<file path="config.mk">
export PLATFORM = ihp-sg13g2
export DESIGN_NAME = spi_note_tx
export DESIGN_NICKNAME = d
export VERILOG_FILES = /design/src/rtl/midi_spi_pkg.sv /design/src/rtl/spi_bit_timer.sv /design/src/rtl/spi_note_tx.sv
export SDC_FILE = /design/constraint.sdc
export NUM_CORES = 1
export LEC_CHECK = 0
export BUFFER_PORTS_ARGS = -buffer_cell sg13g2_buf_2
export CAP_MARGIN = 20
export CORE_ASPECT_RATIO = 1.2
export CORE_UTILIZATION = 47
export CTS_CLUSTER_SIZE = 7
export DETAILED_ROUTE_END_ITERATION = 10
export PLACE_DENSITY = 0.71
export SYNTH_ARGS = -nofsm -noshare
export SYNTH_HDL_FRONTEND = slang
export SYNTH_SLANG_ARGS = --single-unit
export TNS_END_PERCENT = 10
</file>
<file path="constraint.sdc">
create_clock -name clk -period 3.3 [get_ports clk]
set_clock_uncertainty 0.2 [all_clocks]
set_input_delay 0.165 -clock clk [delete_from_list [all_inputs] [get_ports clk]]
set_output_delay 0.165 -clock clk [all_outputs]
set_load 0.02 [all_outputs]
</file>
<file path="src/rtl/midi_spi_pkg.sv">
// Shared note-event SPI frame format and transmit FSM state encodings.
// The same constants are used by the receiving spi_controller, so frames stay bit-exact.
package midi_spi_pkg;

    localparam int FRAME_BITS = 24;
    localparam int VOICE_MSB  = 23;
    localparam int VOICE_LSB  = 16;
    localparam int STATUS_BIT = 15;
    localparam int NOTE_MSB   = 14;
    localparam int NOTE_LSB   = 8;
    localparam int PAD_BIT    = 7;
    localparam int VEL_MSB    = 6;
    localparam int VEL_LSB    = 0;

    // Bit counter runs FRAME_BITS-1 down to 0.
    localparam int BIT_CNT_W  = 5;

    typedef enum logic [1:0] {
        ST_IDLE = 2'd0,
        ST_LOW  = 2'd1,
        ST_HIGH = 2'd2,
        ST_GAP  = 2'd3
    } spi_state_e;

    // Assemble one note event into its on-wire frame; the pad bit is always zero.
    function automatic logic [FRAME_BITS-1:0] pack_note_frame(
        input logic       status,
        input logic [7:0] voice,
        input logic [6:0] note,
        input logic [6:0] vel
    );
        logic [FRAME_BITS-1:0] frame;
        frame                     = '0;
        frame[VOICE_MSB:VOICE_LSB] = voice;
        frame[STATUS_BIT]          = status;
        frame[NOTE_MSB:NOTE_LSB]   = note;
        frame[PAD_BIT]             = 1'b0;
        frame[VEL_MSB:VEL_LSB]     = vel;
        return frame;
    endfunction

endpackage

</file>
<file path="src/rtl/spi_bit_timer.sv">
// Half-period timer for the SPI transmitter: tick is high in the last clk cycle of
// each CLK_DIV-cycle SCLK half-period. The FSM pulses reload on every state entry.
module spi_bit_timer #(
    parameter int CLK_DIV = 4
) (
    input  logic clk,
    input  logic reset,
    input  logic reload,
    output logic tick
);

    localparam int              CNT_W    = $clog2(CLK_DIV + 1);
    localparam logic [CNT_W-1:0] LOAD_VAL = CNT_W'(CLK_DIV - 1);

    logic [CNT_W-1:0] cnt_q, cnt_d;

    // Reload on request, otherwise count down and hold at zero (never wraps).
    always_comb begin
        cnt_d = cnt_q;
        if (reload) begin
            cnt_d = LOAD_VAL;
        end else if (cnt_q != '0) begin
            cnt_d = cnt_q - 1'b1;
        end
    end

    // Counter register.
    always_ff @(posedge clk or negedge reset) begin
        if (!reset) begin
            cnt_q <= '0;
        end else begin
            cnt_q <= cnt_d;
        end
    end

    assign tick = (cnt_q == '0);

endmodule

</file>
<file path="src/rtl/spi_note_tx.sv">
// SPI transmit end of the note-event link: one note event per valid/ready handshake,
// sent as a 24-bit mode-0 frame (MSB first) followed by an idle gap with SCLK low.
// Optional feature macro SPI_NOTE_TX_CS_EN adds an active-low chip select SPI_cs_n.
module spi_note_tx
    import midi_spi_pkg::*;
#(
    parameter int CLK_DIV    = 4,
    parameter int GAP_CYCLES = 32
) (
    input  logic       clk,
    input  logic       reset,
    input  logic       in_valid,
    output logic       in_ready,
    input  logic       note_status,
    input  logic [7:0] voice_index,
    input  logic [6:0] midi_note,
    input  logic [6:0] velocity,
    output logic       SPI_sclk,
    output logic       SPI_mosi,
    output logic       busy,
    output logic       frame_done
`ifdef SPI_NOTE_TX_CS_EN
    ,
    output logic       SPI_cs_n
`endif
);

    localparam int               GAP_W    = $clog2(GAP_CYCLES + 1);
    localparam logic [GAP_W-1:0] GAP_LOAD = GAP_W'(GAP_CYCLES - 1);

    spi_state_e              state_q, state_d;
    logic [FRAME_BITS-1:0]   shift_q, shift_d;
    logic [BIT_CNT_W-1:0]    bit_cnt_q, bit_cnt_d;
    logic [GAP_W-1:0]        gap_cnt_q, gap_cnt_d;
    logic                    sclk_q, sclk_d;
    logic                    mosi_q, mosi_d;
    logic                    half_tick;
    logic                    timer_reload;

    spi_bit_timer #(
        .CLK_DIV (CLK_DIV)
    ) u_bit_timer (
        .clk    (clk),
        .reset  (reset),
        .reload (timer_reload),
        .tick   (half_tick)
    );

    // Next-state logic: handshake, bit sequencing, shift and gap timing.
    // NOTE: every variable gets a default before the case, so no path can infer a latch.
    always_comb begin
        state_d   = state_q;
        shift_d   = shift_q;
        bit_cnt_d = bit_cnt_q;
        gap_cnt_d = gap_cnt_q;
        unique case (state_q)
            ST_IDLE: begin
                if (in_valid) begin
                    shift_d   = pack_note_frame(note_status, voice_index, midi_note, velocity);
                    bit_cnt_d = BIT_CNT_W'(FRAME_BITS - 1);
                    state_d   = ST_LOW;
                end
            end
            ST_LOW: begin
                if (half_tick) begin
                    state_d = ST_HIGH;
                end
            end
            ST_HIGH: begin
                if (half_tick) begin
                    shift_d = {shift_q[FRAME_BITS-2:0], 1'b0};
                    if (bit_cnt_q == '0) begin
                        gap_cnt_d = GAP_LOAD;
                        state_d   = ST_GAP;
                    end else begin
                        bit_cnt_d = bit_cnt_q - 1'b1;
                        state_d   = ST_LOW;
                    end
                end
            end
            ST_GAP: begin
                if (gap_cnt_q == '0) begin
                    state_d = ST_IDLE;
                end else begin
                    gap_cnt_d = gap_cnt_q - 1'b1;
                end
            end
            default: begin
                state_d = ST_IDLE;
            end
        endcase
    end

    // Line levels are decoded from the next state so the pins come straight from flops.
    always_comb begin
        sclk_d       = (state_d == ST_HIGH);
        mosi_d       = ((state_d == ST_LOW) || (state_d == ST_HIGH)) && shift_d[FRAME_BITS-1];
        timer_reload = (state_d != state_q);
    end

    // State, datapath and output registers.
    // NOTE: non-blocking assignments so every flop samples the pre-edge values.
    always_ff @(posedge clk or negedge reset) begin
        if (!reset) begin
            state_q   <= ST_IDLE;
            shift_q   <= '0;
            bit_cnt_q <= '0;
            gap_cnt_q <= '0;
            sclk_q    <= 1'b0;
            mosi_q    <= 1'b0;
        end else begin
            state_q   <= state_d;
            shift_q   <= shift_d;
            bit_cnt_q <= bit_cnt_d;
            gap_cnt_q <= gap_cnt_d;
            sclk_q    <= sclk_d;
            mosi_q    <= mosi_d;
        end
    end

    assign SPI_sclk   = sclk_q;
    assign SPI_mosi   = mosi_q;
    assign in_ready   = (state_q == ST_IDLE);
    assign busy       = ~in_ready;
    assign frame_done = (state_q == ST_GAP) && (gap_cnt_q == '0);

`ifdef SPI_NOTE_TX_CS_EN
    logic cs_n_q, cs_n_d;

    // Chip select is low from the accept edge until GAP is entered.
    always_comb begin
        cs_n_d = (state_d == ST_IDLE) || (state_d == ST_GAP);
    end

    // Chip select register.
    always_ff @(posedge clk or negedge reset) begin
        if (!reset) begin
            cs_n_q <= 1'b1;
        end else begin
            cs_n_q <= cs_n_d;
        end
    end

    assign SPI_cs_n = cs_n_q;
`endif

endmodule
</file>
Yosys cells after proc, flatten, opt, wreduce, memory -nomap -nowiden:

Index checks and enable logic that the tools add are counted.
Widths: inputs -> output; s select.

* bits in registers: 42
* logic and storage cells: 56

* $add $sub $neg: 3
* equality and inequality tests: 11
* mux-type cells: 19
* bitwise operators: 1
* reduce and logical (&&, ||, !) cells: 14

Operators by type and width (number)
* $mux 24: 2
* $pmux 24 s2: 1
* $mux 6: 3
* $mux 5: 3
* $pmux 6 s2: 1
* $mux 2: 5
* $ne 2x2->1 const B: 5
* $pmux 5 s2: 1
* $pmux 2 s4: 1
* $reduce_and 4->1: 2
* $eq 2x2->1 const B: 3
* $logic_not 6->1: 1
* $mux 3: 2
* $reduce_bool 2->1: 3
* $sub 6x1->6 const B: 1
* $logic_not 5->1: 1
* $sub 5x1->5 const B: 1
* $eq 2x1->1 const B: 2
* $logic_not 3->1: 1
* $reduce_and 3->1: 1
* $reduce_bool 3->1: 1
* $sub 3x1->3 const B: 1
* $logic_and 1x1->1: 2
* $logic_not 2->1: 1
* 3 further kinds: 3

Depth between registers and ports, before layout:

Gate-level depths: netlist of run 1.

* depth after elaboration: 7
* mapped depth: 6
* gate-level depth less buffers: 4

By module:

Synthesis of run 1 repeated with hierarchy kept, for this count alone.

* cells, all modules: 218
* area total of the unflattened synthesis: 3785.7 sq um

By module, submodules not included
* spi_note_tx: times used 1, cells an instance 206, area an instance 3560.8 sq um, seq. area each 1910.6 sq um
* spi_bit_timer: times used 1, cells an instance 12, area an instance 225.0 sq um, seq. area each 147.0 sq um

Least setup slack after synthesis of run 1:

OpenSTA, ideal clock, no wires.

* kind: flip-flop to flip-flop
* from: reg state_q[1]
* to: reg shift_q[19]
* library setup time: 0.117 ns
* arrival: 0.895 ns
* path slack: 2.089 ns
* stages on the path, launching flop included: 7
* clock period less this slack: 1.211 ns
* cells stage by stage: dfrbpq_1 > nor2_1 > and2_1 > buf_2 > buf_4 > a22oi_1 > nand2_1

* word-level cells in the longest chain between the ends: 3
* elaborated cells between the ends (all ways): 7

Ends and longest elaborated chain
* start, declared: line spi_note_tx.sv:31 `spi_state_e state_q, state_d;`
* start signal, assigned: line spi_note_tx.sv:112 `state_q <= state_d;`
* $logic_not 2->1 (*)
* via in_ready: line spi_note_tx.sv:13 `output logic in_ready,`
* $ne 2x2->1 (no source line) / $reduce_bool 2->1 (equally long branches)
* $reduce_and 3->1 (no source line)
* end signal, assigned: line spi_note_tx.sv:113 `shift_q <= shift_d;`
* end, declared: line spi_note_tx.sv:32 `logic [FRAME_BITS-1:0] shift_q, shift_d;`

The timed path passes the listed nets; every way through them passes the cells marked *.
A chain may end at the register's enable or synchronous reset.

Worst setup path after layout of run 1:

* from: reg u_bit_timer.cnt_q[0]
* to: reg shift_q[8]

* word-level cells in the longest chain between the ends: 3

Ends and longest elaborated chain
* start, declared: line spi_bit_timer.sv:15 `logic [CNT_W-1:0] cnt_q, cnt_d;`
* start signal, assigned: line spi_bit_timer.sv:32 `cnt_q <= cnt_d;`
* $logic_not 3->1: line spi_bit_timer.sv:36 `assign tick = (cnt_q == '0);`
* $ne 2x2->1 (no source line)
* $reduce_and 3->1 (no source line)

Every way passes these cells.

==> flow_metrics.env, run 1 <==
export IMPL_hold_class="in2reg"
export IMPL_fmax_mhz=655
export IMPL_detail_route_wl_per_cell_microns=21.6
export IMPL_first_iter_violations=125
export IMPL_seq_area_frac_synth=0.571
export IMPL_via_count=1710
export IMPL_wl_metal3_microns=2600
export IMPL_hold_viol_final=0
export IMPL_r2r_cells=6
export IMPL_whs_path_depth=4
export IMPL_crit_path_start="u_bit_timer.cnt_q[0]$_DFFE_PN0P_"
export IMPL_max_cap_viol_count=0
export IMPL_die_w_microns=115
export IMPL_dr_pass1_iters=4
export IMPL_vias_per_cell=5.94
export IMPL_finalInstanceArea_sq_um=4420
export IMPL_syn_mean_instance_area_sq_um=16.9
export IMPL_wl_metal4_microns=131
export IMPL_clock_sinks=42
export IMPL_die_area_sq_um=15100
export IMPL_cp_arrival_ps=1430
export IMPL_rows=25
export IMPL_place_ws_ps=1800
export IMPL_rr_startpoint="u_bit_timer.cnt_q[0]$_DFFE_PN0P_"
export IMPL_wl_microns=6210
export IMPL_cts_setup_buffers=0
export IMPL_holdPathEnd="shift_q[23]$_DFF_PN0_"
export IMPL_critPathLaunchType="register"
export IMPL_maxSlewHeadroom=0.900
export IMPL_antenna_left=0
export IMPL_cts_hold_buf=24
export IMPL_timing_final_crit_share=0.463
export IMPL_cts_tree="built"
export IMPL_setup_viol=0
export IMPL_antenna_found_initial=0
export IMPL_syn_nets=239
export IMPL_gp_congestion=0.473
export IMPL_critical_path_class="reg2reg"
export IMPL_ys_seq_elements=42
export IMPL_synth_cell_types=27
export IMPL_synthTopCellsByCount="57 x nand2_1, 42 x dfrbpq_1, 31 x a22oi_1"
export IMPL_ctsResizeCount=0
export IMPL_portBuffers=30
export IMPL_ios=31
export IMPL_grt_overflow=0
export IMPL_start_util=0.479
export IMPL_synth_cell_area_sq_um=3610
export IMPL_first_global_vias=1769
export IMPL_tap_cells=0
export IMPL_power_density_nw_per_um2=211
export IMPL_track_usage=0.0603
export IMPL_core_area_sq_um=7530
export IMPL_cts_buffers=9
export IMPL_hold_start="in_valid"
export IMPL_clk_latency_ps=230
export IMPL_fin_setup_tns_ps=0
export IMPL_synth_area_leaders="dfrbpq_1 57%, nand2_1 11%, a22oi_1 9.3%"
export IMPL_fin_crit_ps=1530
export IMPL_postPlaceCellArea_sq_um=3860
export IMPL_status="finished, final reports clean"
export IMPL_final_nets=310
export IMPL_grt_max_degree=9
export IMPL_grt_pass1_wl_microns=10200
export IMPL_power_leakage_nw=219
export IMPL_path_clk_slew_ps=40
export IMPL_endpoint_kind="register"
export IMPL_clockBufferDepth=2
export IMPL_fanout_violations=0
export IMPL_r2r_slack_ps=1770
export IMPL_vdd_drop_max_mv=2.05
export IMPL_slew_viol_final=0
export IMPL_yosysTopAreaCell="dfrbpq_1"
export IMPL_layout_drive_gt1_share=0.149
export IMPL_root_buffer="buf_4"
export IMPL_ys_warn_count=1
export IMPL_worstReg2RegEnd="shift_q[8]$_DFFE_PN0P_"
export IMPL_tightest_slew_ps=250
export IMPL_die_y_microns=131
export IMPL_drcViolationCount=0
export IMPL_hpwl_microns=4470
export IMPL_wl_metal2_microns=3480
export IMPL_syn_to_final_growth_pct=22.5
export IMPL_yosysTopAreaCellShare=0.571
export IMPL_antenna_cells=0
export IMPL_worst_ep_required_time_ps=3210
export IMPL_synthFlopType="dfrbpq_1"
export IMPL_yosysMostFrequentCell="nand2_1"
export IMPL_cts_htree_levels=3
export IMPL_netlist_instances=213
export IMPL_path_max_fanout=8
export IMPL_rsz0062_at_grt="false"
export IMPL_fin_ws_ps=1770
[placed cells by master (no fill, tap or decap), drive strengths merged, types with 5 or more instances in the layout]
cell type    count
nand2           57
buf             55
dfrbpq          42
a22oi           31
dlygate4sd3     24
inv             21
o21ai           14
nor2             8
a21oi            6
and2             5
[sequential cells by signal (all words and copies together), names as in the netlist]
register	cells
bit_cnt_q	5
state_q	2
SPI_sclk	1
gap_cnt_q	6
shift_q	24
SPI_mosi	1
u_bit_timer.cnt_q	3
[routing by layer]
metal | track usage | vias to the layer above | part of all wire
Metal1 | - | 914 | -
Metal2 | 0.150 | 769 | 0.56
Metal3 | 0.0958 | 27 | 0.42
Metal4 | 0 | 0 | 0.021
Metal5 | 0 | - | 0
[critical path, stage by stage (launching register included)]
cell	delay [ps]
dfrbpq_1	220
nor3_2	240
and2_1	230
buf_1	170
buf_1	190
a22oi_1	100
nand2_1	50
[report_power, final]
part	internal (W)	total (W)	switching, W
Clock	0.000106	0.000220	0.000114
Combinational	0.0000236	0.0000353	0.0000116
Sequential	0.000676	0.000676	0
[cell families (layout without fill, tap and decap cells)]
| kind of cell | Yosys count | after routing | synth area share |
|---|---|---|---|
| and+or+nand+nor | 91 | 91 | 0.209 |
| AOI/OAI and AO/OA | 53 | 53 | 0.151 |
| DFF | 42 | 42 | 0.571 |
| buffers and inverters | 25 | 100 | 0.0589 |
| muxes | 2 | 2 | 0.0101 |
[worst max path at each step]
stage	to	slack, ps	depth (start not counted)
3_3_place_gp	shift_q[12]$_DFFE_PN0P_	1870	6
6_report	shift_q[8]$_DFFE_PN0P_	1770	6
2_1_floorplan	shift_q[19]$_DFFE_PN0P_	2090	6
4_1_cts	shift_q[8]$_DFFE_PN0P_	1770	6
3_5_place_dp	shift_q[8]$_DFFE_PN0P_	1800	6
5_1_grt	shift_q[8]$_DFFE_PN0P_	1630	6
[per-stage QoR]
step                       util  instances  power, W  hold WS (ps)
final                     0.587        288  0.000931          59.6
after global routing      0.587        288  0.000958          68.0
after CTS                 0.587        288  0.000938          51.4
after detailed placement  0.513        249  0.000703          66.3
after global placement    0.513        249  0.000703          54.1
after floorplan               -        213  0.000685          43.8
[area by class of cell]
type,instances,area [sq um]
Sequential cell,42,2060
Clock buffer,9,131
Inverter,15,81.6
Clock inverter,6,32.7
Multi-Input combinational cell,146,1340
Fill cell,405,3110
Timing Repair Buffer,70,780
Note: power is estimated with default switching activity, not from simulation.
==> run 2, diff against run 1 <==
--- a/config.mk
+++ b/config.mk
@@ -11,7 +11,7 @@
 export CORE_UTILIZATION = 47
 export CTS_CLUSTER_SIZE = 7
 export DETAILED_ROUTE_END_ITERATION = 10
-export PLACE_DENSITY = 0.71
+export PLACE_DENSITY = 0.74
 export SYNTH_ARGS = -nofsm -noshare
 export SYNTH_HDL_FRONTEND = slang
 export SYNTH_SLANG_ARGS = --single-unit
==> constraint.sdc (replaced) <==
create_clock -name clk -period 1.3 [get_ports clk]
set_clock_uncertainty 0.2 [all_clocks]
set_input_delay 0.065 -clock clk [delete_from_list [all_inputs] [get_ports clk]]
set_output_delay 0.065 -clock clk [all_outputs]
set_load 0.02 [all_outputs]
==> run 2 against run 1 <==
Net effect: non-clock buffer count is 11 higher; routed wire length rose by 4.0%; flip-flop and latch count did not move; maximum frequency is 26% higher; critical path depth decreased by 1; clock power rose to 2.5 times the previous value; die area unchanged; total power grew to 2.5 times the previous value; global-route usage increased by 0.14 points; cell count grew 3.8%; critical path type unchanged; critical endpoint is now gap_cnt_q[3]$_DFFE_PN0P_; largest cell class unchanged.
==> flow_metrics.env, run 2 (synthesis gave the netlist of run 1 again) <==
export IMPL_status="finished, final reports clean"
export IMPL_layout_commonest_cell="nand2_1"
export IMPL_rows=25
export IMPL_cp_arrival_ps=1110
export IMPL_wl_metal2_microns=3770
export IMPL_slew_viol_final=0
export IMPL_tap_cells=0
export IMPL_tightest_slew_ps=226
export IMPL_clock_sinks=42
export IMPL_layout_common_cells="57 x nand2_1, 41 x dfrbpq_1, 35 x buf_2, 31 x a22oi_1, 25 x dlygate4sd3_1"
export IMPL_grt_pass1_wl_microns=10600
export IMPL_clockBufferDepth=2
export IMPL_setup_viol=0
export IMPL_max_cap_viol_count=0
export IMPL_worst_ep_required_time_ps=1200
export IMPL_path_max_fanout=5
export IMPL_layout_drive_gt1_share=0.177
export IMPL_dr_pass1_iters=4
export IMPL_power_density_nw_per_um2=518
export IMPL_antenna_cells=0
export IMPL_wl_metal3_microns=2570
export IMPL_first_global_vias=1801
export IMPL_cts_tree="built"
export IMPL_endpoint_kind="register"
export IMPL_clk_latency_ps=220
export IMPL_ios=31
export IMPL_timing_final_crit_share=0.935
export IMPL_first_iter_violations=63
export IMPL_path_clk_slew_ps=50
export IMPL_critPathLaunchType="register"
export IMPL_syn_to_final_growth_pct=26.9
export IMPL_maxSlewHeadroom=0.910
export IMPL_top_register="shift_q"
export IMPL_place_ws_ps=103
export IMPL_gp_congestion=0.488
export IMPL_critical_path_class="reg2reg"
export IMPL_antenna_left=0
export IMPL_track_usage=0.0617
export IMPL_root_buffer="buf_4"
export IMPL_wl_microns=6460
export IMPL_slowest_stage="dfrbpq_1"
export IMPL_hold_viol_final=0
export IMPL_wl_metal4_microns=110
export IMPL_fin_crit_ps=1220
export IMPL_die_y_microns=131
export IMPL_fin_setup_tns_ps=0
export IMPL_vias_per_cell=5.79
export IMPL_antenna_found_initial=0
export IMPL_vdd_drop_max_mv=16.9
export IMPL_fanout_violations=0
export IMPL_portBuffers=30
export IMPL_critPathMaxStageDelay_ps=210
export IMPL_via_count=1730
export IMPL_cts_buffers=9
export IMPL_final_nets=321
export IMPL_grt_overflow=0
export IMPL_grt_max_degree=9
export IMPL_die_area_sq_um=15100
export IMPL_detail_route_wl_per_cell_microns=21.6
export IMPL_path_cells="nor3_2 > buf_1 > nand4_1 > and2_1 > a22oi_1"
export IMPL_drcViolationCount=0
export IMPL_top_regs="shift_q: 24 flops, gap_cnt_q: 6 flops, bit_cnt_q: 5 flops"
export IMPL_die_w_microns=115
export IMPL_largest_reg_flops=24
export IMPL_rsz0062_at_grt="false"
export IMPL_power_leakage_nw=215
export IMPL_core_area_sq_um=7530
export IMPL_cts_htree_levels=3
export IMPL_hold_class="reg2reg"
export IMPL_fmax_mhz=823
export IMPL_r2r_slack_ps=80
export IMPL_fin_ws_ps=84.5
export IMPL_start_util=0.479
export IMPL_hpwl_microns=4650
==> run 2: cell count changes in the layout (fill, tap and decap cells not counted), sizes merged <==
| cell | before | now |
|---|---|---|
| buf | 55 | 65 |
| dlygate4sd3 | 24 | 25 |
==> run 2: path summary, 6_finish.rpt <==
kind	from	endpoint	cells after the start
min in group asynchronous	reset	shift_q[2]$_DFFE_PN0P_	2
worst min register to register	gap_cnt_q[5]$_DFFE_PN0P_	gap_cnt_q[5]$_DFFE_PN0P_	2
max in group asynchronous	reset	shift_q[15]$_DFFE_PN0P_	3
worst min-delay path	gap_cnt_q[5]$_DFFE_PN0P_	gap_cnt_q[5]$_DFFE_PN0P_	2
worst max-delay path	u_bit_timer.cnt_q[0]$_DFFE_PN0P_	gap_cnt_q[3]$_DFFE_PN0P_	5
worst max register to register	u_bit_timer.cnt_q[0]$_DFFE_PN0P_	gap_cnt_q[3]$_DFFE_PN0P_	5
==> run 2: what timing repair did <==
item | 4_1_cts | 5_1_grt
hold buffers | 25 | 0
endpoints found under the hold margin | 28 | 0
gates resized for setup | 0 | 2
endpoints found under the setup margin | 0 | 4
setup buffers | 0 | 0
==> run 2: metal layers <==
layer   vias to the layer above  part of all wire  track usage
Metal3                       24              0.40       0.0906
Metal5                        -                 0            0
Metal2                      770              0.58        0.161
Metal4                        0             0.017      0.00151
Metal1                      936                 -            -
==> run 2: critical path: cells and delay by family (launching register included) <==
family	cells	cell delay (ps)
AO/OA/AOI/OAI	1	110
AND/OR/NAND/NOR	3	430
buffers and inverters	1	140
flip-flops	1	210
==> run 2: stage by stage <==
stage	hold slack (ps)	power, W	cell area (sq um)	cells	util
after floorplan	-39.4	0.00174	3610	213	-
after global placement	28.2	0.00178	4000	259	0.531
after detailed placement	31.8	0.00179	4000	259	0.531
after CTS	83.8	0.00238	4570	299	0.607
after global routing	106	0.00243	4580	299	0.608
final	76.6	0.00237	4580	299	0.608
==> run 2: final cells by class <==
| type | count | area (sq um) |
|---|---|---|
| clock buffer | 9 | 131 |
| clock inverter | 6 | 32.7 |
| fill | 391 | 2950 |
| inverter | 15 | 81.6 |
| multi-input combinational | 146 | 1340 |
| sequential | 42 | 2060 |
| timing repair buffer | 81 | 927 |
==> run 2: power by group <==
group | switching, W | internal, W
Sequential | 0 | 0.00172
Combinational | 0.0000318 | 0.0000617
Clock | 0.000291 | 0.000268
==> run 3, diff against run 2 <==
--- a/config.mk
+++ b/config.mk
@@ -6,11 +6,11 @@
 export NUM_CORES = 1
 export LEC_CHECK = 0
 export BUFFER_PORTS_ARGS = -buffer_cell sg13g2_buf_2
-export CAP_MARGIN = 20
 export CORE_ASPECT_RATIO = 1.2
 export CORE_UTILIZATION = 47
 export CTS_CLUSTER_SIZE = 7
 export DETAILED_ROUTE_END_ITERATION = 10
+export GPL_TIMING_DRIVEN = 0
 export PLACE_DENSITY = 0.74
 export SYNTH_ARGS = -nofsm -noshare
 export SYNTH_HDL_FRONTEND = slang
==> run 3 against run 2 <==
Net effect: core utilization up 3.8 points; hold slack worse by 6.9 ps; die area unchanged; total power increased by 0.75%; cell area rose by 6.3%; routed wire length increased by 11%; setup slack worse by 80 ps; combinational power is 1% higher; maximum frequency is 6.2% lower; highest routed layer unchanged; via count is 8.4% higher.
==> flow_metrics.env, run 3 (synthesis gave the netlist of run 1 again) <==
export IMPL_wl_metal4_microns=280
export IMPL_rsz0062_at_grt="true"
export IMPL_fanout_violations=0
export IMPL_clockBufferDepth=2
export IMPL_hold_viol_final=0
export IMPL_wl_metal3_microns=2790
export IMPL_via_count=1876
export IMPL_endpoint_kind="register"
export IMPL_start_util=0.479
export IMPL_layout_common_cells="55 x nand2_1, 37 x dfrbpq_1, 34 x buf_2, 31 x a22oi_1, 25 x dlygate4sd3_1"
export IMPL_tap_cells=0
export IMPL_layout_commonest_cell="nand2_1"
export IMPL_final_nets=336
export IMPL_clk_latency_ps=230
export IMPL_root_buffer="buf_4"
export IMPL_fmax_mhz=772
export IMPL_power_density_nw_per_um2=491
export IMPL_setup_viol=0
export IMPL_cts_tree="built"
export IMPL_critical_path_class="reg2reg"
export IMPL_slew_viol_final=0
export IMPL_fin_crit_ps=1300
export IMPL_top_regs="shift_q: 24 flops, gap_cnt_q: 6 flops, bit_cnt_q: 5 flops"
export IMPL_grt_max_degree=9
export IMPL_first_iter_violations=134
export IMPL_ios=31
export IMPL_clock_sinks=42
export IMPL_first_global_vias=1847
export IMPL_tightest_slew_ps=246
export IMPL_drcViolationCount=0
export IMPL_antenna_left=0
export IMPL_path_clk_slew_ps=50
export IMPL_detail_route_wl_per_cell_microns=22.8
export IMPL_critPathLaunchType="register"
export IMPL_antenna_found_initial=0
export IMPL_worst_ep_required_time_ps=1210
export IMPL_cp_arrival_ps=1210
export IMPL_layout_drive_gt1_share=0.242
export IMPL_grt_pass1_wl_microns=11500
export IMPL_status="finished, final reports clean"
export IMPL_timing_final_crit_share=0.997
export IMPL_vdd_drop_max_mv=4.84
export IMPL_die_area_sq_um=15100
export IMPL_core_area_sq_um=7530
export IMPL_dr_pass1_iters=4
export IMPL_track_usage=0.0679
export IMPL_max_cap_viol_count=0
export IMPL_rows=25
export IMPL_path_max_fanout=4
export IMPL_hold_class="reg2reg"
export IMPL_wl_metal2_microns=4080
export IMPL_grt_overflow=0
export IMPL_antenna_cells=0
export IMPL_vias_per_cell=5.97
export IMPL_cts_htree_levels=3
export IMPL_power_leakage_nw=210
export IMPL_postPlaceCellArea_sq_um=4000
export IMPL_die_w_microns=115
export IMPL_holdWs_ps=69.6
export IMPL_totalPowerFinal_w=0.00239
export IMPL_final_cells=314
export IMPL_gp_congestion=0.487
export IMPL_top_register="shift_q"
export IMPL_fillers=339
export IMPL_r2r_slack_ps=4
export IMPL_die_y_microns=131
export IMPL_dp_cells=259
export IMPL_syn_to_final_growth_pct=34.9
export IMPL_largest_reg_flops=24
export IMPL_portBuffers=30
export IMPL_maxSlewHeadroom=0.902
export IMPL_cts_buffers=9
export IMPL_hpwl_microns=4710
export IMPL_finalInstanceArea_sq_um=4860
export IMPL_wl_microns=7150
## run 3: changes by cell type in the layout (fill, tap and decap cells not counted), sizes merged
cell / previous run / this run
buf: 65 / 80
## run 3: area by class of cell
cell class,instances,area [sq um],area share
sequential,42,2070,0.425
multi-input combinational,146,1360,0.279
timing repair buffer,86,1030,0.211
buffer,10,167,0.0343
clock buffer,9,131,0.0269
inverter,15,81.6,0.0168
clock inverter,6,32.7,0.00671
## run 3: repair_timing
action,in CTS,in global routing
setup buffers,5,10
hold buffers,25,0
setup endpoints to repair,31,25
resized for setup,21,19
pin swaps,2,9
hold endpoints to repair,27,0
## run 3: stage by stage
stage	util	TNS [ps]	setup WS (ps)
3_5_place_dp	0.531	-7320	-377
3_3_place_gp	0.515	-14.4	-4.50
5_1_grt	0.646	-297	-58.6
2_1_floorplan	-	0	89.0
4_1_cts	0.620	0	0.811
6_report	0.646	0	4.16
## run 3: layer usage
| metal | GRT usage | up-vias | share of wire |
|---|---|---|---|
| Metal1 | - | 970 | - |
| Metal3 | 0.0965 | 56 | 0.39 |
| Metal2 | 0.182 | 850 | 0.57 |
| Metal5 | 0 | - | 0 |
| Metal4 | 0.000906 | 0 | 0.039 |
## run 3: power by group
| group | internal [W] | switching (W) |
|---|---|---|
| Sequential | 0.00172 | 0 |
| Clock | 0.000268 | 0.000306 |
| Combinational | 0.0000621 | 0.0000328 |
## run 3: critical path, stage by stage, from the launching register on
cell	delay, ps
dfrbpq_2	200
nor3_2	120
buf_2	130
buf_2	100
nand2_2	70
a221oi_1	200
and3_1	150
## run 3: worst paths after layout
| kind | start | endpoint | depth (start not counted) |
|---|---|---|---|
| min | gap_cnt_q[5]$_DFFE_PN0P_ | gap_cnt_q[5]$_DFFE_PN0P_ | 2 |
| max | u_bit_timer.cnt_q[0]$_DFFE_PN0P_ | SPI_sclk$_DFF_PN0_ | 6 |
| max in group asynchronous | reset | shift_q[9]$_DFFE_PN0P_ | 4 |
| max reg2reg | u_bit_timer.cnt_q[0]$_DFFE_PN0P_ | SPI_sclk$_DFF_PN0_ | 6 |
| min reg2reg | gap_cnt_q[5]$_DFFE_PN0P_ | gap_cnt_q[5]$_DFFE_PN0P_ | 2 |
| min in group asynchronous | reset | state_q[1]$_DFF_PN0_ | 3 |
